Note: the PDK is modified. The flow below ran on IHP SG13G2 with a modified .lib file, in which the cells' delays, pin capacitances and power were randomly rescaled. The results are therefore not those of the original IHP SG13G2. The other PDK files (.lef, .gds, wire RC) are unchanged.

==> config.mk <==
export PLATFORM = ihp-sg13g2
export DESIGN_NAME = uart_tx_arbiter
export DESIGN_NICKNAME = d
export VERILOG_FILES = /design/src/rtl/uart_tx_arbiter_pkg.sv /design/src/rtl/uart_tx_arbiter_rr_pick.sv /design/src/rtl/uart_tx_arbiter.sv
export SDC_FILE = /design/constraint.sdc
export NUM_CORES = 1
export LEC_CHECK = 0
export ABC_AREA = 1
export BUFFER_PORTS_ARGS = -buffer_cell sg13g2_buf_4
export CAP_MARGIN = 20
export CORE_ASPECT_RATIO = 0.8
export CORE_MARGIN = 22
export CORE_UTILIZATION = 53
export DETAILED_ROUTE_END_ITERATION = 7
export HOLD_SLACK_MARGIN = 0.1
export LIB_FILES = /design/modified/sg13g2_stdcell_typ_1p20V_25C.lib
export PLACE_DENSITY = 0.81
export SYNTH_ARGS = -nofsm -noshare
export SYNTH_HDL_FRONTEND = slang
export SYNTH_SLANG_ARGS = --single-unit
==> constraint.sdc <==
create_clock -name clk -period 3.17 [get_ports clk]
set_input_delay 0.7925 -clock clk [delete_from_list [all_inputs] [get_ports clk]]
set_output_delay 0.7925 -clock clk [all_outputs]
set_load 0.01 [all_outputs]
==> src/rtl/uart_tx_arbiter_pkg.sv <==
// uart_tx_arbiter_pkg
// Shared definitions for the UART transmit arbiter slice: the arbiter state
// encoding and the default sizing constants used by the arbiter and its
// round-robin picker.
package uart_tx_arbiter_pkg;

    localparam int DEF_NUM_REQ        = 4;
    localparam int DEF_PAYLOAD_BITS   = 8;
    localparam int DEF_TIMEOUT_CYCLES = 65535;

    typedef enum logic [2:0] {
        IDLE,
        START,
        WAIT_HI,
        WAIT_LO,
        HOLD
    } arb_state_t;

endpackage

==> src/rtl/uart_tx_arbiter_rr_pick.sv <==
// rr_pick
// Combinational round-robin picker. The search starts at the requester just
// after last_grant and wraps around, so the previous owner has the lowest
// priority.
//   req        : request vector, one bit per requester
//   last_grant : index of the most recently granted requester
//   winner     : one-hot selected requester (all-zero when none requests)
//   any        : high when at least one request is present
module rr_pick
    import uart_tx_arbiter_pkg::*;
#(
    parameter int NUM_REQ = DEF_NUM_REQ,
    parameter int IDX_W   = (NUM_REQ > 1) ? $clog2(NUM_REQ) : 1
) (
    input  logic [NUM_REQ-1:0] req,
    input  logic [IDX_W-1:0]   last_grant,
    output logic [NUM_REQ-1:0] winner,
    output logic               any
);

    logic [IDX_W-1:0] idx;

    // Walk offsets 1..NUM_REQ from last_grant; the first requesting slot wins.
    always_comb begin
        winner = '0;
        any    = 1'b0;
        idx    = '0;
        for (int k = 1; k <= NUM_REQ; k++) begin
            idx = IDX_W'((int'(last_grant) + k) % NUM_REQ);
            if (!any && req[idx]) begin
                winner[idx] = 1'b1;
                any         = 1'b1;
            end
        end
    end

endmodule

==> src/rtl/uart_tx_arbiter.sv <==
// uart_tx_arbiter
// Shares one UART transmitter between several byte-stream requesters. A
// requester that wins arbitration owns the transmitter until it sends a beat
// flagged last, or until it stays silent for TIMEOUT_CYCLES while owning it.
//   clk, rst   : clock and asynchronous active-high reset
//   req_valid  : per-requester beat valid
//   req_data   : packed beats, requester i at [i*PAYLOAD_BITS +: PAYLOAD_BITS]
//   req_last   : per-requester end-of-message flag
//   req_ready  : one-cycle accept pulse back to the requester
//   tx_data    : byte presented to the UART (held until the next accept)
//   tx_en      : one-cycle start pulse to the UART
//   tx_busy    : UART busy indication
//   grant      : one-hot current owner, zero when unowned
//   timeout    : one-cycle pulse when an idle owner is forcibly released
module uart_tx_arbiter
    import uart_tx_arbiter_pkg::*;
#(
    parameter int NUM_REQ        = DEF_NUM_REQ,
    parameter int PAYLOAD_BITS   = DEF_PAYLOAD_BITS,
    parameter int TIMEOUT_CYCLES = DEF_TIMEOUT_CYCLES
) (
    input  logic                            clk,
    input  logic                            rst,
    input  logic [NUM_REQ-1:0]              req_valid,
    input  logic [NUM_REQ*PAYLOAD_BITS-1:0] req_data,
    input  logic [NUM_REQ-1:0]              req_last,
    output logic [NUM_REQ-1:0]              req_ready,
    output logic [PAYLOAD_BITS-1:0]         tx_data,
    output logic                            tx_en,
    input  logic                            tx_busy,
    output logic [NUM_REQ-1:0]              grant,
    output logic                            timeout
);

    localparam int IDX_W = (NUM_REQ > 1) ? $clog2(NUM_REQ) : 1;
    localparam int CNT_W = $clog2(TIMEOUT_CYCLES + 1);
    localparam logic [CNT_W-1:0] TIMEOUT_VAL = CNT_W'(TIMEOUT_CYCLES);

    arb_state_t              state_q, state_d;
    logic [NUM_REQ-1:0]      grant_q, grant_d;
    logic [IDX_W-1:0]        last_grant_q, last_grant_d;
    logic [PAYLOAD_BITS-1:0] data_q, data_d;
    logic                    last_q, last_d;
    logic [CNT_W-1:0]        cnt_q, cnt_d;

    logic [NUM_REQ-1:0]      rr_winner;
    logic                    rr_any;
    logic [IDX_W-1:0]        win_idx;
    logic [PAYLOAD_BITS-1:0] beats [NUM_REQ];

    for (genvar g = 0; g < NUM_REQ; g++) begin : g_beats
        assign beats[g] = req_data[g*PAYLOAD_BITS +: PAYLOAD_BITS];
    end

    rr_pick #(
        .NUM_REQ (NUM_REQ),
        .IDX_W   (IDX_W)
    ) u_rr_pick (
        .req        (req_valid),
        .last_grant (last_grant_q),
        .winner     (rr_winner),
        .any        (rr_any)
    );

    // Encode the one-hot winner so it can index the beat array and be stored
    // as the next round-robin starting point.
    always_comb begin
        win_idx = '0;
        for (int i = 0; i < NUM_REQ; i++) begin
            if (rr_winner[i]) begin
                win_idx = IDX_W'(i);
            end
        end
    end

    // Next-state and output decode. req_ready is a combinational accept so
    // the beat is latched on the same edge the requester sees its handshake,
    // giving tx_en exactly one cycle after acceptance.
    always_comb begin
        state_d      = state_q;
        grant_d      = grant_q;
        last_grant_d = last_grant_q;
        data_d       = data_q;
        last_d       = last_q;
        cnt_d        = cnt_q;
        req_ready    = '0;
        tx_en        = 1'b0;
        timeout      = 1'b0;

        case (state_q)
            IDLE: begin
                if (rr_any && !tx_busy) begin
                    req_ready    = rr_winner;
                    grant_d      = rr_winner;
                    last_grant_d = win_idx;
                    data_d       = beats[win_idx];
                    last_d       = req_last[win_idx];
                    state_d      = START;
                end
            end
            START: begin
                tx_en   = 1'b1;
                state_d = WAIT_HI;
            end
            WAIT_HI: begin
                if (tx_busy) begin
                    state_d = WAIT_LO;
                end
            end
            WAIT_LO: begin
                if (!tx_busy) begin
                    if (last_q) begin
                        grant_d = '0;
                        state_d = IDLE;
                    end else begin
                        cnt_d   = '0;
                        state_d = HOLD;
                    end
                end
            end
            HOLD: begin
                // Only the owner is listened to; a waiting beat wins over an
                // expiring idle counter.
                if (|(req_valid & grant_q)) begin
                    req_ready = grant_q;
                    data_d    = beats[last_grant_q];
                    last_d    = req_last[last_grant_q];
                    cnt_d     = '0;
                    state_d   = START;
                end else if (cnt_q == TIMEOUT_VAL) begin
                    timeout = 1'b1;
                    grant_d = '0;
                    state_d = IDLE;
                end else if (cnt_q != '1) begin
                    cnt_d = cnt_q + 1'b1;
                end
            end
            default: begin
                state_d = IDLE;
            end
        endcase

        // The state already sits in IDLE while reset is held, so only the
        // accept pulse needs masking to keep outputs quiet during reset.
        if (rst) begin
            req_ready = '0;
        end
    end

    // State and datapath registers; last_grant resets to the top index so
    // requester 0 has first priority.
    always_ff @(posedge clk or posedge rst) begin
        if (rst) begin
            state_q      <= IDLE;
            grant_q      <= '0;
            last_grant_q <= IDX_W'(NUM_REQ - 1);
            data_q       <= '0;
            last_q       <= 1'b0;
            cnt_q        <= '0;
        end else begin
            state_q      <= state_d;
            grant_q      <= grant_d;
            last_grant_q <= last_grant_d;
            data_q       <= data_d;
            last_q       <= last_d;
            cnt_q        <= cnt_d;
        end
    end

    assign tx_data = data_q;
    assign grant   = grant_q;

endmodule

==> ihp-sg13g2_excerpts/config.mk <==
# Excerpt of ihp-sg13g2/config.mk
# A value set with ?= is a default, which the design's own settings replace.
export DONT_USE_CELLS += \
sg13g2_lgcp_1 \
sg13g2_sighold \
sg13g2_slgcp_1 \
sg13g2_dfrbp_2
export IO_PLACER_V ?= Metal2
export IO_PLACER_H ?= Metal3
export MIN_ROUTING_LAYER    ?= Metal2
export MAX_ROUTING_LAYER    ?= Metal5
==> ihp-sg13g2_excerpts/tech.lef <==
# Excerpt of ihp-sg13g2/lef/sg13g2_tech.lef
LAYER Metal2
  TYPE ROUTING ;
  DIRECTION VERTICAL ;
  PITCH 0.48 ;
  WIDTH 0.20 ;
END Metal2
LAYER Metal3
  TYPE ROUTING ;
  DIRECTION HORIZONTAL ;
  PITCH 0.42 ;
  WIDTH 0.20 ;
END Metal3
LAYER Metal4
  TYPE ROUTING ;
  DIRECTION VERTICAL ;
  PITCH 0.48 ;
  WIDTH 0.20 ;
END Metal4
LAYER Metal5
  TYPE ROUTING ;
  DIRECTION HORIZONTAL ;
  PITCH 0.42 ;
  WIDTH 0.20 ;
END Metal5
# Excerpt of ihp-sg13g2/lef/sg13g2_stdcell.lef
SITE CoreSite
  CLASS CORE ;
  SIZE 0.48 BY 3.78 ;
END CoreSite
==> ihp-sg13g2_excerpts/setRC.tcl <==
# Excerpt of ihp-sg13g2/setRC.tcl
# Resistance in kohm and capacitance in pF, per um of wire. Final timing uses extracted values instead.
set_layer_rc -layer Metal2 -resistance 2.53519E-03 -capacitance 1.69121E-04
set_layer_rc -layer Metal3 -resistance 1.54329E-03 -capacitance 1.82832E-04
set_layer_rc -layer Metal4 -resistance 6.31424E-04 -capacitance 1.66454E-04
set_layer_rc -layer Metal5 -resistance 6.84051E-04 -capacitance 8.57431E-05
set_wire_rc -signal -resistance 2.07259E-03 -capacitance 1.73072E-04
set_wire_rc -clock -resistance 2.48603E-03 -capacitance 1.44812E-04
==> ihp-sg13g2_excerpts/modified/cells.lib <==
/* modified .lib: these are not the original PDK's values */
/* Excerpt of the modified library that the flow read. Cells: for some kinds of gate, the type with
   the most total area after synthesis of run 1. Some cells of the worst setup path after synthesis
   of run 1 are included. Delay tables are given for some arcs of that path, cut to the rows and
   columns near its slews and loads. Further tables are examples, with their first few index points
   only. Other cells, attributes and tables are omitted. */
/* /design/modified/sg13g2_stdcell_typ_1p20V_25C.lib (modified) */
library (sg13g2_stdcell_typ_1p20V_25C) {
  delay_model : table_lookup;
  capacitive_load_unit (1,pf);
  leakage_power_unit : "1pW";
  time_unit : "1ns";
  voltage_unit : "1V";
  nom_voltage : 1.2;
  power_lut_template (POWER_7x7ds1) {
    variable_1 : input_transition_time;
    variable_2 : total_output_net_capacitance;
  }
  lu_table_template (TIMING_DELAY_7x7ds1) {
    variable_1 : input_net_transition;
    variable_2 : total_output_net_capacitance;
  }
  power_lut_template (passive_POWER_7x1ds1) {
    variable_1 : input_transition_time;
  }
  cell (sg13g2_a21oi_1) {
    area : 9.072;
    cell_leakage_power : 212.927;
    pin (Y) {
      direction : "output";
      function : "!((A1*A2)+B1)";
      timing () {
        related_pin : "A1";
        timing_sense : negative_unate;
        timing_type : combinational;
        cell_rise (TIMING_DELAY_7x7ds1) {
          index_1 ("0.0186, 0.0966");
          index_2 ("0.001, 0.0234");
          values ( \
            "0.0342444, 0.130453", \
            "0.0530329, 0.154148" \
          );
        }
      }
      internal_power () {
        related_pin : "B1";
        rise_power (POWER_7x7ds1) {
          index_1 ("0.0186, 0.0966");
          index_2 ("0.001, 0.0234");
          values ( \
            "0.00255754, 0.00306783", \
            "0.00248975, 0.00278401" \
          );
        }
      }
    }
    pin (A1) {
      direction : "input";
      capacitance : 0.00358656;
      rise_capacitance : 0.00355324;
      fall_capacitance : 0.00361988;
    }
    pin (A2) {
      direction : "input";
      capacitance : 0.00362889;
      rise_capacitance : 0.00368403;
      fall_capacitance : 0.00357376;
    }
    pin (B1) {
      direction : "input";
      capacitance : 0.00342517;
      rise_capacitance : 0.00350907;
      fall_capacitance : 0.00334127;
    }
  }
  cell (sg13g2_buf_1) {
    area : 7.2576;
    cell_leakage_power : 221.737;
    pin (X) {
      direction : "output";
      function : "A";
      timing () {
        related_pin : "A";
        timing_sense : positive_unate;
        timing_type : combinational;
        cell_fall (TIMING_DELAY_7x7ds1) {
          index_1 ("0.0186, 0.0966");
          index_2 ("0.039, 0.0648");
          values ( \
            "0.10137, 0.142119", \
            "0.12573, 0.166513" \
          );
        }
      }
    }
    pin (A) {
      direction : "input";
      capacitance : 0.00321401;
      rise_capacitance : 0.00325568;
      fall_capacitance : 0.00317235;
    }
  }
  cell (sg13g2_dfrbpq_1) {
    area : 48.9888;
    cell_leakage_power : 806.615;
    pin (Q) {
      direction : "output";
      function : "IQ";
      timing () {
        related_pin : "CLK";
        timing_sense : non_unate;
        timing_type : rising_edge;
        cell_rise (TIMING_DELAY_7x7ds1) {
          index_1 ("0.0186, 0.0966");
          index_2 ("0.001, 0.0234");
          values ( \
            "0.15006, 0.212694", \
            "0.186128, 0.249314" \
          );
        }
      }
    }
    pin (CLK) {
      direction : "input";
      capacitance : 0.00310204;
      rise_capacitance : 0.00332567;
      fall_capacitance : 0.00284114;
      internal_power () {
        rise_power (passive_POWER_7x1ds1) {
          index_1 ("0.0186, 0.0966, 0.174");
          values ( \
            "0.00927931, 0.00895482, 0.008977" \
          );
        }
      }
    }
    pin (D) {
      direction : "input";
      capacitance : 0.00158997;
      rise_capacitance : 0.00157867;
      fall_capacitance : 0.00160129;
    }
    pin (RESET_B) {
      direction : "input";
      capacitance : 0.00569706;
      rise_capacitance : 0.00570818;
      fall_capacitance : 0.00568779;
    }
    ff (IQ,IQN) {
      clear : "RESET_B'";
      clocked_on : "CLK";
      next_state : "D";
    }
  }
  cell (sg13g2_inv_1) {
    area : 5.4432;
    cell_leakage_power : 94.5048;
    pin (Y) {
      direction : "output";
      function : "!(A)";
      timing () {
        related_pin : "A";
        timing_sense : negative_unate;
        timing_type : combinational;
        cell_rise (TIMING_DELAY_7x7ds1) {
          index_1 ("0.0186, 0.0966");
          index_2 ("0.001, 0.0234, 0.039");
          values ( \
            "0.0121332, 0.0500892, 0.0756008", \
            "0.0235017, 0.0751536, 0.101682" \
          );
        }
      }
    }
    pin (A) {
      direction : "input";
      capacitance : 0.0028101;
      rise_capacitance : 0.00286082;
      fall_capacitance : 0.0027594;
    }
  }
  cell (sg13g2_nand2_1) {
    area : 7.2576;
    cell_leakage_power : 98.3072;
    pin (Y) {
      direction : "output";
      function : "!(A*B)";
      timing () {
        related_pin : "A";
        timing_sense : negative_unate;
        timing_type : combinational;
        cell_rise (TIMING_DELAY_7x7ds1) {
          index_1 ("0.0186, 0.0966");
          index_2 ("0.001, 0.0234, 0.039");
          values ( \
            "0.0172657, 0.0660138, 0.098873", \
            "0.0332163, 0.0984299, 0.132461" \
          );
        }
      }
      internal_power () {
        related_pin : "B";
        rise_power (POWER_7x7ds1) {
          index_1 ("0.0186, 0.0966");
          index_2 ("0.001, 0.0234");
          values ( \
            "0.00140025, 0.00150616", \
            "0.00129074, 0.00140844" \
          );
        }
      }
    }
    pin (A) {
      direction : "input";
      capacitance : 0.00415574;
      rise_capacitance : 0.0042158;
      fall_capacitance : 0.00409568;
    }
    pin (B) {
      direction : "input";
      capacitance : 0.00428849;
      rise_capacitance : 0.00445828;
      fall_capacitance : 0.00411869;
    }
  }
  cell (sg13g2_nor2_1) {
    area : 7.2576;
    pin (Y) {
      direction : "output";
      function : "!(A+B)";
      timing () {
        related_pin : "B";
        timing_sense : negative_unate;
        timing_type : combinational;
        cell_fall (TIMING_DELAY_7x7ds1) {
          index_1 ("0.0186, 0.0966");
          index_2 ("0.001, 0.0234");
          values ( \
            "0.0206224, 0.0693162", \
            "0.0406047, 0.112594" \
          );
        }
      }
    }
    pin (A) {
      direction : "input";
      capacitance : 0.00310149;
      rise_capacitance : 0.00307242;
      fall_capacitance : 0.00313056;
    }
    pin (B) {
      direction : "input";
      capacitance : 0.00297744;
      rise_capacitance : 0.00305263;
      fall_capacitance : 0.00290225;
    }
  }
  cell (sg13g2_nor2b_1) {
    area : 9.072;
    cell_leakage_power : 207.11;
    pin (Y) {
      direction : "output";
      function : "!(A+!B_N)";
    }
    pin (A) {
      direction : "input";
      capacitance : 0.00298195;
      rise_capacitance : 0.00305733;
      fall_capacitance : 0.00290657;
    }
    pin (B_N) {
      direction : "input";
      capacitance : 0.00231125;
      rise_capacitance : 0.00234205;
      fall_capacitance : 0.00228045;
    }
  }
  cell (sg13g2_o21ai_1) {
    area : 9.072;
    cell_leakage_power : 132.972;
    pin (Y) {
      direction : "output";
      function : "!((A1+A2)*B1)";
      timing () {
        related_pin : "A1";
        timing_sense : negative_unate;
        timing_type : combinational;
        cell_rise (TIMING_DELAY_7x7ds1) {
          index_1 ("0.0186, 0.0966, 0.174");
          index_2 ("0.001, 0.0234, 0.039");
          values ( \
            "0.0681783, 0.2281, 0.337604", \
            "0.0972553, 0.261153, 0.370945", \
            "0.116162, 0.28944, 0.399635" \
          );
        }
      }
    }
    pin (A1) {
      direction : "input";
      capacitance : 0.00343898;
      rise_capacitance : 0.00353346;
      fall_capacitance : 0.0033445;
    }
    pin (A2) {
      direction : "input";
      capacitance : 0.00340741;
      rise_capacitance : 0.00359809;
      fall_capacitance : 0.00321673;
    }
    pin (B1) {
      direction : "input";
      capacitance : 0.00327382;
      rise_capacitance : 0.00336561;
      fall_capacitance : 0.00318203;
    }
  }
}
(results with the modified .lib)
======== Use of the excerpt's cells after synthesis of run 1 ========
instances and area
  library cell                   count  area of all instances (µm²)
  dfrbpq_1                       34     1665.6
  nand2_1                        185    1342.7
  a21oi_1                        25     226.8
  inv_1                          36     196.0
  nor2b_1                        17     154.2
  nor2_1                         19     137.9
  buf_1                          10     72.6
  o21ai_1                        5      45.4
  types not in the excerpt (14)  92     961.6
  all cells                      423    4802.6

======== Worst setup path after synthesis of run 1, arc by arc ========
OpenSTA, ideal clock, no wires.
start of the path
  kind .................................... input port to output port
  input arrival ........................... 0.7925 ns
arcs
  library cell  arc       transitions   slew at the input (ns)  fanout  load (pF)  arc delay (ns)
  inv_1         A to Y    fall to rise  0.0000                  2       0.0066     0.0181
  nor2_1        B to Y    rise to fall  0.0183                  1       0.0033     0.0256
  a21oi_1       B1 to Y   fall to rise  0.0371                  2       0.0084     0.0698
  nand2_1       A to Y    rise to fall  0.0718                  1       0.0041     0.0459
  nand2_1       A to Y    fall to rise  0.0345                  3       0.0115     0.0449
  nand2_1       A to Y    rise to fall  0.0486                  1       0.0029     0.0361
  nor2_1        B to Y    fall to rise  0.0280                  4       0.0161     0.1209
  nand2_1       A to Y    rise to fall  0.1405                  1       0.0041     0.0590
  nand2_1       A to Y    fall to rise  0.0435                  1       0.0030     0.0273
  nor2_1        B to Y    rise to fall  0.0240                  2       0.0115     0.0457
  buf_2         A to X    fall to fall  0.0532                  10      0.0400     0.0923
  buf_1         A to X    fall to fall  0.0515                  10      0.0402     0.1136
  nand2b_1      A_N to Y  fall to fall  0.0924                  2       0.0077     0.0928
  a21oi_1       A1 to Y   fall to rise  0.0485                  1       0.0100     0.0808
at the end point
  arrival time ............................ 1.6654 ns
  required time ........................... 2.3775 ns
  slack ................................... 0.7121 ns

(results with the modified .lib)
==> flow_summary.yaml, run 1 <==
sta:
  finalCritPeriodShare: 0.776
  final-hold-violation-count: 0
  period_minus_slack_ns: 2.46
  max_slew_margin: 0.860
  rsz0062_at_grt: "false"
  worstMarginPinSlew_ns: 0.350
  finalMaxSlewViolations: 0
  layout_setup_ws_ns: 0.710
  finalSetupTns_ns: 0
  drv_fanout: 0
  holdWs_ns: 0.263
  finalSetupViolCount: 0
  finClkSkew_ns: 0.00303
  fmax_ghz: 0.406
route:
  vias: 2891
  wl_metal4_microns: 438
  vias_per_cell: 5.70
  drtIter0Drc: 145
  drc: 0
  metal2_length_microns: 5630
  drt-total-wl_microns: 10700
  dr.pass1.iters: 5
  avgRoutedWirePerCell_microns: 21.1
  ant_nets: 0
  metal3_length_microns: 4610
grt:
  antenna_found_initial: 0
  grt_max_degree: 9
  overflow: 0
  grt_pass1_wl_microns: 17800
  gr-usage-all-layers: 0.0797
  grt_pass1_vias: 2901
worst_setup_path:
  timing.critical_path.buf_inv: 3
  cpMostUsedCell: "nand2_1"
  crit_chain: "buf_4, inv_1, nor2_1, a21oi_1, nand2_1, nand2_1, nor2_1, a22oi_1, nand2_1, nor2_2, nand2b_1, a21oi_1, buf_4"
  slowest_stage: "nor2_1"
  critPathMaxStageDelay_ns: 0.17
  path_delay_family: "simple AND/OR/NAND/NOR gates"
  worstSetupPathType: "in2out"
  crit_path_end_kind: "primary output"
  crit_path_start_kind: "primary input"
  worstPathArrival_ns: 1.67
  cp_max_fo: 5
  required_ns: 2.38
placed_design:
  io_buffers: 60
  post-dp-hpwl_microns: 8820
  routabilityCongestion: 0.531
  place_ws_ns: 0.727
logic_synthesis:
  ys_top_cells_by_count: "nand2_1, nand3_1, inv_1, dfrbpq_1, a21oi_1"
  syn-mean-instance-area_sq_um: 11.4
  ys.warnings.count: 1
  synthDistinctLibCells: 22
  synthTopCellsByArea: "dfrbpq_1, nand2_1, nand3_1, a21oi_1, inv_1"
  synthFlopType: "dfrbpq_1"
  ys_seq_area_frac: 0.347
  synthesis.nets: 466
  synth_area_sq_um: 4800
  yosysMostFrequentCell: "nand2_1"
  synth_top_area_frac: 0.347
  yosys_register_bits: 34
  yosysTopAreaCell: "dfrbpq_1"
  syn_inst: 423
die:
  rows: 22
  start_util: 0.544
  io_pins: 61
  die_area_sq_um: 19400
  dieWidth_microns: 150
  die_h_microns: 129
  coreArea_sq_um: 8820
  tap_cells: 0
pwr:
  p_comb_frac: 0.574
  power.total_uw: 2170
  ir_drop_mv: 4.80
  seq_power_share: 0.334
  p_sw_frac: 0.494
  p_switching_uw: 1070
  power.leakage_uw: 0.279
  clkPwrFrac: 0.093
  power_density_nw_per_um2: 368
  internal_power_uw: 1100
cts:
  cts_tree: "built"
  root_buffer: "buf_4"
  clk-insertion-delay-late_ns: 0.16
  htree_levels: 3
  cts_resized: 0
  cts_hold_buf: 0
  cts.sinks: 34
  clockBufferDepth: 2
  clkSlewWorstSetupHoldPaths_ns: 0.03
  cts_buffers: 9
  cts_post_setup_buffers_inserted: 0
layout:
  antenna_cells: 0
  regArea_sq_um: 1670
  drive_gt1_frac: 0.152
  fillers: 485
  multi_input_area_sq_um: 2820
  syn_to_final_growth_pct: 22.7
  nets: 546
hold_path:
  hp-class: "reg2reg"
run_status:
  status: "finished clean"
run:
  maxCapViolCount: 0
## flip-flops by register name, summed over array words and instances, names as in the netlist
signal and count:
cnt_q 16, tx_data 8, grant 4, state_q 3, last_grant_q 2, last_q 1
## worst reg2reg max path, stage by stage, from the launching register on
cell      delay [ns]
dfrbpq_1        0.26
nand2_1         0.21
inv_1           0.15
nand2_1         0.08
nand2_1         0.05
inv_1           0.02
nand2_1         0.03
nor2_1          0.07
a21oi_1         0.07
nand2_1         0.06
nor2_1          0.09
buf_1           0.14
nand2_2         0.11
buf_1           0.12
buf_1           0.13
nand2_1         0.05
nand3_1         0.06
nand2_1         0.04
nand2_1         0.04
nand2_1         0.03
nand2_1         0.03
## final timing paths
kind	start	endpoint	slack [ns]	cells after the start
min in group asynchronous	rst	tx_data[3]	0.90	2
worst max-delay path	req_valid[3]	req_ready[3]	0.71	13
worst max register to register	last_grant_q[0]	tx_data[4]	1.22	20
max in group asynchronous	rst	cnt_q[6]	1.89	4
worst min register to register	cnt_q[4]	cnt_q[4]	0.26	2
worst min-delay path	cnt_q[4]	cnt_q[4]	0.26	2
## routing by layer
metal / up-vias / global-route usage / part of all wire
Metal2: 1239 / 0.215 / 0.53
Metal4: 0 / 0 / 0.041
Metal1: 1551 / - / -
Metal5: - / 0 / 0
Metal3: 101 / 0.117 / 0.43
## power groups by stage
stage	clock, uW	combinational, uW	sequential [uW]
CTS	207	1240	726
detailed placement	0	1240	728
floorplan	0	900	713
global placement	0	1210	725
global route	227	1410	735
finish	201	1240	724
## cell type report
class,count,area share
Inverter,37,0.0345
Sequential cell,34,0.283
Timing Repair Buffer,82,0.175
Clock buffer,15,0.0296
Multi-Input combinational cell,339,0.478
## cells by family after synthesis
group / after synthesis / synth area share
AO/OA/AOI/OAI: 47 / 0.105
AND/OR/NAND/NOR: 292 / 0.482
buffers and inverters: 50 / 0.0661
flip-flops: 34 / 0.347
## through the flow
stage / util / cell area, sq um / std cells
CTS: 0.668 / 5890 / 507
floorplan: - / 4800 / 423
global route: 0.668 / 5890 / 507
global placement: 0.648 / 5720 / 492
detailed placement: 0.648 / 5720 / 492
finish: 0.668 / 5890 / 507
## layout by cell type, fill, tap and decap left out, drive strengths merged, types with 4 or more instances in the layout
cell    count
nand4       5
buf        97
nand2     188
a21o        4
a21oi      25
o21ai       5
dfrbpq     34
a221oi     11
nor2b      17
nor2       21
nor3        6
nand2b     14
nand3      40
inv        37
No activity file was read; power rests on OpenSTA's default activity.
==> inputs of run 2 (changes only) <==
ABC_AREA = 0   (was 1)
CORE_UTILIZATION = 51   (was 53)
clock period = 2.2 ns   (was 3.17 ns; I/O delays follow)
(results with the modified .lib)
==> run 2 against run 1 <==
  * Critical path depth is 7 lower
  * Flip-flop and latch count did not move
  * First-iteration DRC count is 77% higher
  * Area after synthesis grew 2.8%
  * Global-route usage is 0.11 points lower
  * Die area grew 4.7%
  * Final cell count fell by 15%
  * Sequential power grew 41%
  * Clock power up 51%
  * Register-to-register slack worse by 0.53 ns
  * Setup slack lost 0.41 ns
==> flow_summary.yaml, run 2 <==
pwr:
  p_sw_frac: 0.384
  p_comb_frac: 0.455
  clkPwrFrac: 0.125
  power_density_nw_per_um2: 404
  ir_drop_mv: 2.98
  p_switching_uw: 931
  internal_power_uw: 1490
  power.leakage_uw: 0.325
  seq_power_share: 0.420
worst_setup_path:
  crit_path_start_kind: "primary input"
  worstSetupPathType: "in2out"
  cp_max_fo: 8
  crit_path_end_kind: "primary output"
  worstPathArrival_ns: 1.35
  required_ns: 1.65
die:
  tap_cells: 0
  rows: 23
  die_h_microns: 132
  dieWidth_microns: 154
  coreArea_sq_um: 9560
  die_area_sq_um: 20300
  io_pins: 61
  start_util: 0.517
sta:
  rsz0062_at_grt: "false"
  finalSetupViolCount: 0
  fmax_ghz: 0.526
  max_slew_margin: 0.853
  finalCritPeriodShare: 0.864
  finalSetupTns_ns: 0
  drv_fanout: 0
  period_minus_slack_ns: 1.90
  worstMarginPinSlew_ns: 0.369
  final-hold-violation-count: 0
  finalMaxSlewViolations: 0
  finClkSkew_ns: 0.00381
cts:
  cts_hold_buf: 0
  cts_buffers: 9
  htree_levels: 3
  root_buffer: "buf_4"
  cts_post_setup_buffers_inserted: 0
  clk-insertion-delay-late_ns: 0.16
  clkSlewWorstSetupHoldPaths_ns: 0.03
  clockBufferDepth: 2
  cts_resized: 0
  cts_tree: "built"
  cts.sinks: 34
layout:
  final_cell_mix: "buf_4, buf_1, nand3_1, dfrbpq_1, nor2_1"
  fin_area_sq_um: 6010
  mostFrequentLayoutCell: "buf_4"
  top_register: "cnt_q"
  nets: 470
  antenna_cells: 0
  largest_reg_flops: 16
  drive_gt1_frac: 0.174
  syn_to_final_growth_pct: 21.7
  stdcell_count: 431
logic_synthesis:
  synthFlopType: "dfrbpq_1"
  ys_top_cells_by_count: "nand3_1, dfrbpq_1, nor2_1, a21oi_1, o21ai_1"
  synth_top_area_frac: 0.337
  synthTopCellsByArea: "dfrbpq_1, nand3_1, mux4_1, a21oi_1, o21ai_1"
  syn_inst: 344
  ys.warnings.count: 1
  synthesis.nets: 387
  synth_area_sq_um: 4940
  syn-mean-instance-area_sq_um: 14.4
  synthDistinctLibCells: 31
  yosys_register_bits: 34
  ys_seq_area_frac: 0.337
  yosysTopAreaCell: "dfrbpq_1"
  yosysMostFrequentCell: "nand3_1"
placed_design:
  io_buffers: 60
  postPlaceCellArea_sq_um: 5840
  routabilityCongestion: 0.546
  dp_cells: 416
  post-dp-hpwl_microns: 9200
route:
  drt-total-wl_microns: 11400
  avgRoutedWirePerCell_microns: 26.5
  ant_nets: 0
  drtIter0Drc: 256
  dr.pass1.iters: 4
  drc: 0
  vias: 2862
  vias_per_cell: 6.64
grt:
  overflow: 0
  gr-usage-all-layers: 0.0786
  antenna_found_initial: 0
  grt_max_degree: 9
  grt_pass1_wl_microns: 18400
  grt_pass1_vias: 2863
hold_path:
  hp-class: "reg2reg"
run:
  maxCapViolCount: 0
run_status:
  status: "finished clean"
[run 2: cell types whose count changed after synthesis, sizes merged, moves of 9 or more]
cell   delta
a22oi     +9
and2     +16
and4     +13
buf      +10
inv      -19
mux2      +9
mux4      +9
nand2   -165
nor2      +9
nor2b    -12
o21ai    +20
[run 2: cells by family (layout without fill, tap and decap cells)]
logic type,count (synthesis),count (layout),synth area share
muxes,18,18,0.103
DFF,34,34,0.337
buffers and inverters,41,128,0.0658
and+or+nand+nor,169,169,0.319
AOI/OAI and AO/OA,82,82,0.175
[run 2: routing by layer]
metal | global-route usage | wire, microns | vias up
Metal1 | - | - | 1468
Metal2 | 0.210 | 6140 | 1307
Metal3 | 0.115 | 4860 | 87
Metal4 | 0.00159 | 445 | 0
Metal5 | 0 | 0 | -
[run 2: critical path: stages]
cell     delay [ns]
buf_4          0.06
nor4_1         0.07
nor4_2         0.33
nand4_1        0.19
a21oi_1        0.08
buf_4          0.07
[run 2: per-stage QoR]
stage	total power [uW]	utilization	setup WS, ns	hold WS, ns
2_1_floorplan	1770	-	0.510	0.234
3_3_place_gp	2100	0.611	0.348	0.242
3_5_place_dp	2120	0.611	0.307	0.255
4_1_cts	2440	0.629	0.306	0.262
5_1_grt	2580	0.629	0.237	0.275
6_report	2430	0.629	0.300	0.264
[run 2: path summary, 6_finish.rpt]
path	start	endpoint	slack [ns]	cells past startpoint
worst min register to register	cnt_q[15]	cnt_q[15]	0.26	2
worst max-delay path	req_valid[3]	req_ready[0]	0.30	6
worst min-delay path	cnt_q[15]	cnt_q[15]	0.26	2
min in group asynchronous	rst	grant[3]	0.65	2
max in group asynchronous	rst	cnt_q[12]	1.14	4
worst max register to register	last_grant_q[1]	tx_data[1]	0.69	8
[run 2: layout make-up]
type | count | area (sq um)
clock buffers | 15 | 174
multi-input cells | 269 | 2950
flip-flops and latches | 34 | 1670
inverters | 18 | 98.0
fillers | 533 | 3550
repair buffers | 95 | 1120
[run 2: power by group through the flow]
stage               combinational, uW  clock [uW]  sequential, uW
floorplan                         771           0            1000
detailed placement               1100           0            1030
CTS                              1100         313            1020
global placement                 1080           0            1020
global route                     1200         341            1040
finish                           1100         303            1020
==> inputs of run 3 (changes only) <==
CTS_BUF_LIST = sg13g2_buf_16   (was not set)
(results with the modified .lib)
==> run 3 against run 2 <==
  * Combinational power about the same
  * Critical path type unchanged
  * Largest power group unchanged
  * Sequential share of layout area decreased by 1.2 points
  * Highest routed layer is now Metal5
  * Hold slack worse by 0.0037 ns
  * Sequential power hardly changed
==> flow_summary.yaml, run 3 (synthesized netlist as in run 2, its figures left out) <==
pwr:
  power.total_uw: 2830
  power.leakage_uw: 0.328
  power_density_nw_per_um2: 451
  ir_drop_mv: 3.86
cts:
  cts_post_setup_buffers_inserted: 0
  clkSlewWorstSetupHoldPaths_ns: 0.01
  cts_resized: 0
  cts_buffers: 9
  cts_tree: "built"
  clk-insertion-delay-late_ns: 0.12
  cts_hold_buf: 0
  clockBufferDepth: 2
  htree_levels: 3
  root_buffer: "buf_16"
  cts.sinks: 34
sta:
  drv_fanout: 0
  period_minus_slack_ns: 1.95
  fmax_ghz: 0.513
  finalMaxSlewViolations: 0
  final-hold-violation-count: 0
  rsz0062_at_grt: "false"
  finalSetupViolCount: 0
  finalSetupTns_ns: 0
  finalCritPeriodShare: 0.886
  finClkSkew_ns: 0.00695
  max_slew_margin: 0.852
  worstMarginPinSlew_ns: 0.372
placed_design:
  io_buffers: 60
  postPlaceCellArea_sq_um: 5840
  post-dp-hpwl_microns: 9200
  routabilityCongestion: 0.546
route:
  drt-total-wl_microns: 11600
  ant_nets: 0
  drc: 0
  top_layer: "Metal5"
  drtIter0Drc: 333
  vias_per_cell: 6.72
  avgRoutedWirePerCell_microns: 26.8
  dr.pass1.iters: 5
  metal3_length_microns: 4880
  wl_metal4_microns: 433
  vias: 2895
  metal2_length_microns: 6240
layout:
  final_cell_mix: "buf_4, nand3_1, buf_1, dfrbpq_1, nor2_1"
  syn_to_final_growth_pct: 27.1
  largest_reg_flops: 16
  mostFrequentLayoutCell: "buf_4"
  drive_gt1_frac: 0.174
  fillers: 501
  fin_area_sq_um: 6280
  antenna_cells: 0
  top_register: "cnt_q"
  nets: 470
worst_setup_path:
  path_delay_family: "simple AND/OR/NAND/NOR gates"
  critPathLaunch: "req_valid[3]"
  crit_path_end_kind: "primary output"
  critPathMaxStageDelay_ns: 0.33
  required_ns: 1.65
  crit-reg2reg-launch: "last_grant_q[1]"
  crit_path_start_kind: "primary input"
  slowest_stage: "nor4_2"
  timing.critical_path.buf_inv: 2
  worstSetupPathType: "in2out"
  cp_max_fo: 8
  crit_chain: "buf_4, nor4_1, nor4_2, nand4_1, a21oi_1, buf_4"
  cpMostUsedCell: "buf_4"
  worstPathArrival_ns: 1.40
die:
  dieWidth_microns: 154
  rows: 23
  tap_cells: 0
  start_util: 0.517
  coreArea_sq_um: 9560
  die_area_sq_um: 20300
  io_pins: 61
  die_h_microns: 132
run_status:
  status: "finished clean"
grt:
  overflow: 0
  grt_max_degree: 9
  grt_pass1_wl_microns: 18600
  antenna_found_initial: 0
  grt_pass1_vias: 2851
  gr-usage-all-layers: 0.0795
run:
  maxCapViolCount: 0
hold_path:
  hp-class: "reg2reg"
  holdCritStartpoint: "cnt_q[15]"
==> run 3: cell types whose count changed in the layout (fill, tap and decap cells not counted), sizes merged <==
cell	change
buf	-6
inv	+6
==> run 3: where the power goes <==
part	switching [uW]	internal, uW
registers	121	901
clock network	279	428
logic	634	467
total	1030	1800
==> run 3: area by class of cell <==
| type | count | area, sq um | share of cell area |
|---|---|---|---|
| clock buffers | 9 | 408 | 0.0650 |
| clock inverters | 6 | 32.7 | 0.00520 |
| inverters | 18 | 98.0 | 0.0156 |
| multi-input cells | 269 | 2950 | 0.470 |
| flip-flops and latches | 34 | 1670 | 0.265 |
| repair buffers | 95 | 1120 | 0.179 |
==> run 3: metal layers <==
layer	vias to the layer above	GRT usage
Metal5	-	0
Metal4	2	0
Metal3	92	0.117
Metal2	1333	0.213
Metal1	1468	-
==> run 3: path summary, 6_finish.rpt <==
kind | end | slack (ns) | cells past startpoint
min reg2reg | cnt_q[15] | 0.26 | 2
min in group asynchronous | grant[2] | 0.69 | 2
max reg2reg | tx_data[1] | 0.69 | 8
max in group asynchronous | cnt_q[12] | 1.11 | 4
max | req_ready[0] | 0.25 | 6
min | cnt_q[15] | 0.26 | 2
==> run 3: per-stage QoR <==
| stage | std cells | utilization | setup WS, ns | hold WS [ns] |
|---|---|---|---|---|
| 2_1_floorplan | 344 | - | 0.510 | 0.234 |
| 3_3_place_gp | 416 | 0.611 | 0.348 | 0.242 |
| 3_5_place_dp | 416 | 0.611 | 0.307 | 0.255 |
| 4_1_cts | 431 | 0.657 | 0.262 | 0.259 |
| 5_1_grt | 431 | 0.657 | 0.181 | 0.271 |
| 6_report | 431 | 0.657 | 0.251 | 0.261 |
==> run 3: worst register-to-register path, stage delays in order (launching register included) <==
cell,delay [ns]
dfrbpq_1,0.24
buf_1,0.13
buf_1,0.12
nand2_1,0.06
a21o_1,0.09
a221oi_1,0.21
buf_1,0.23
mux2_1,0.19
a221oi_1,0.11
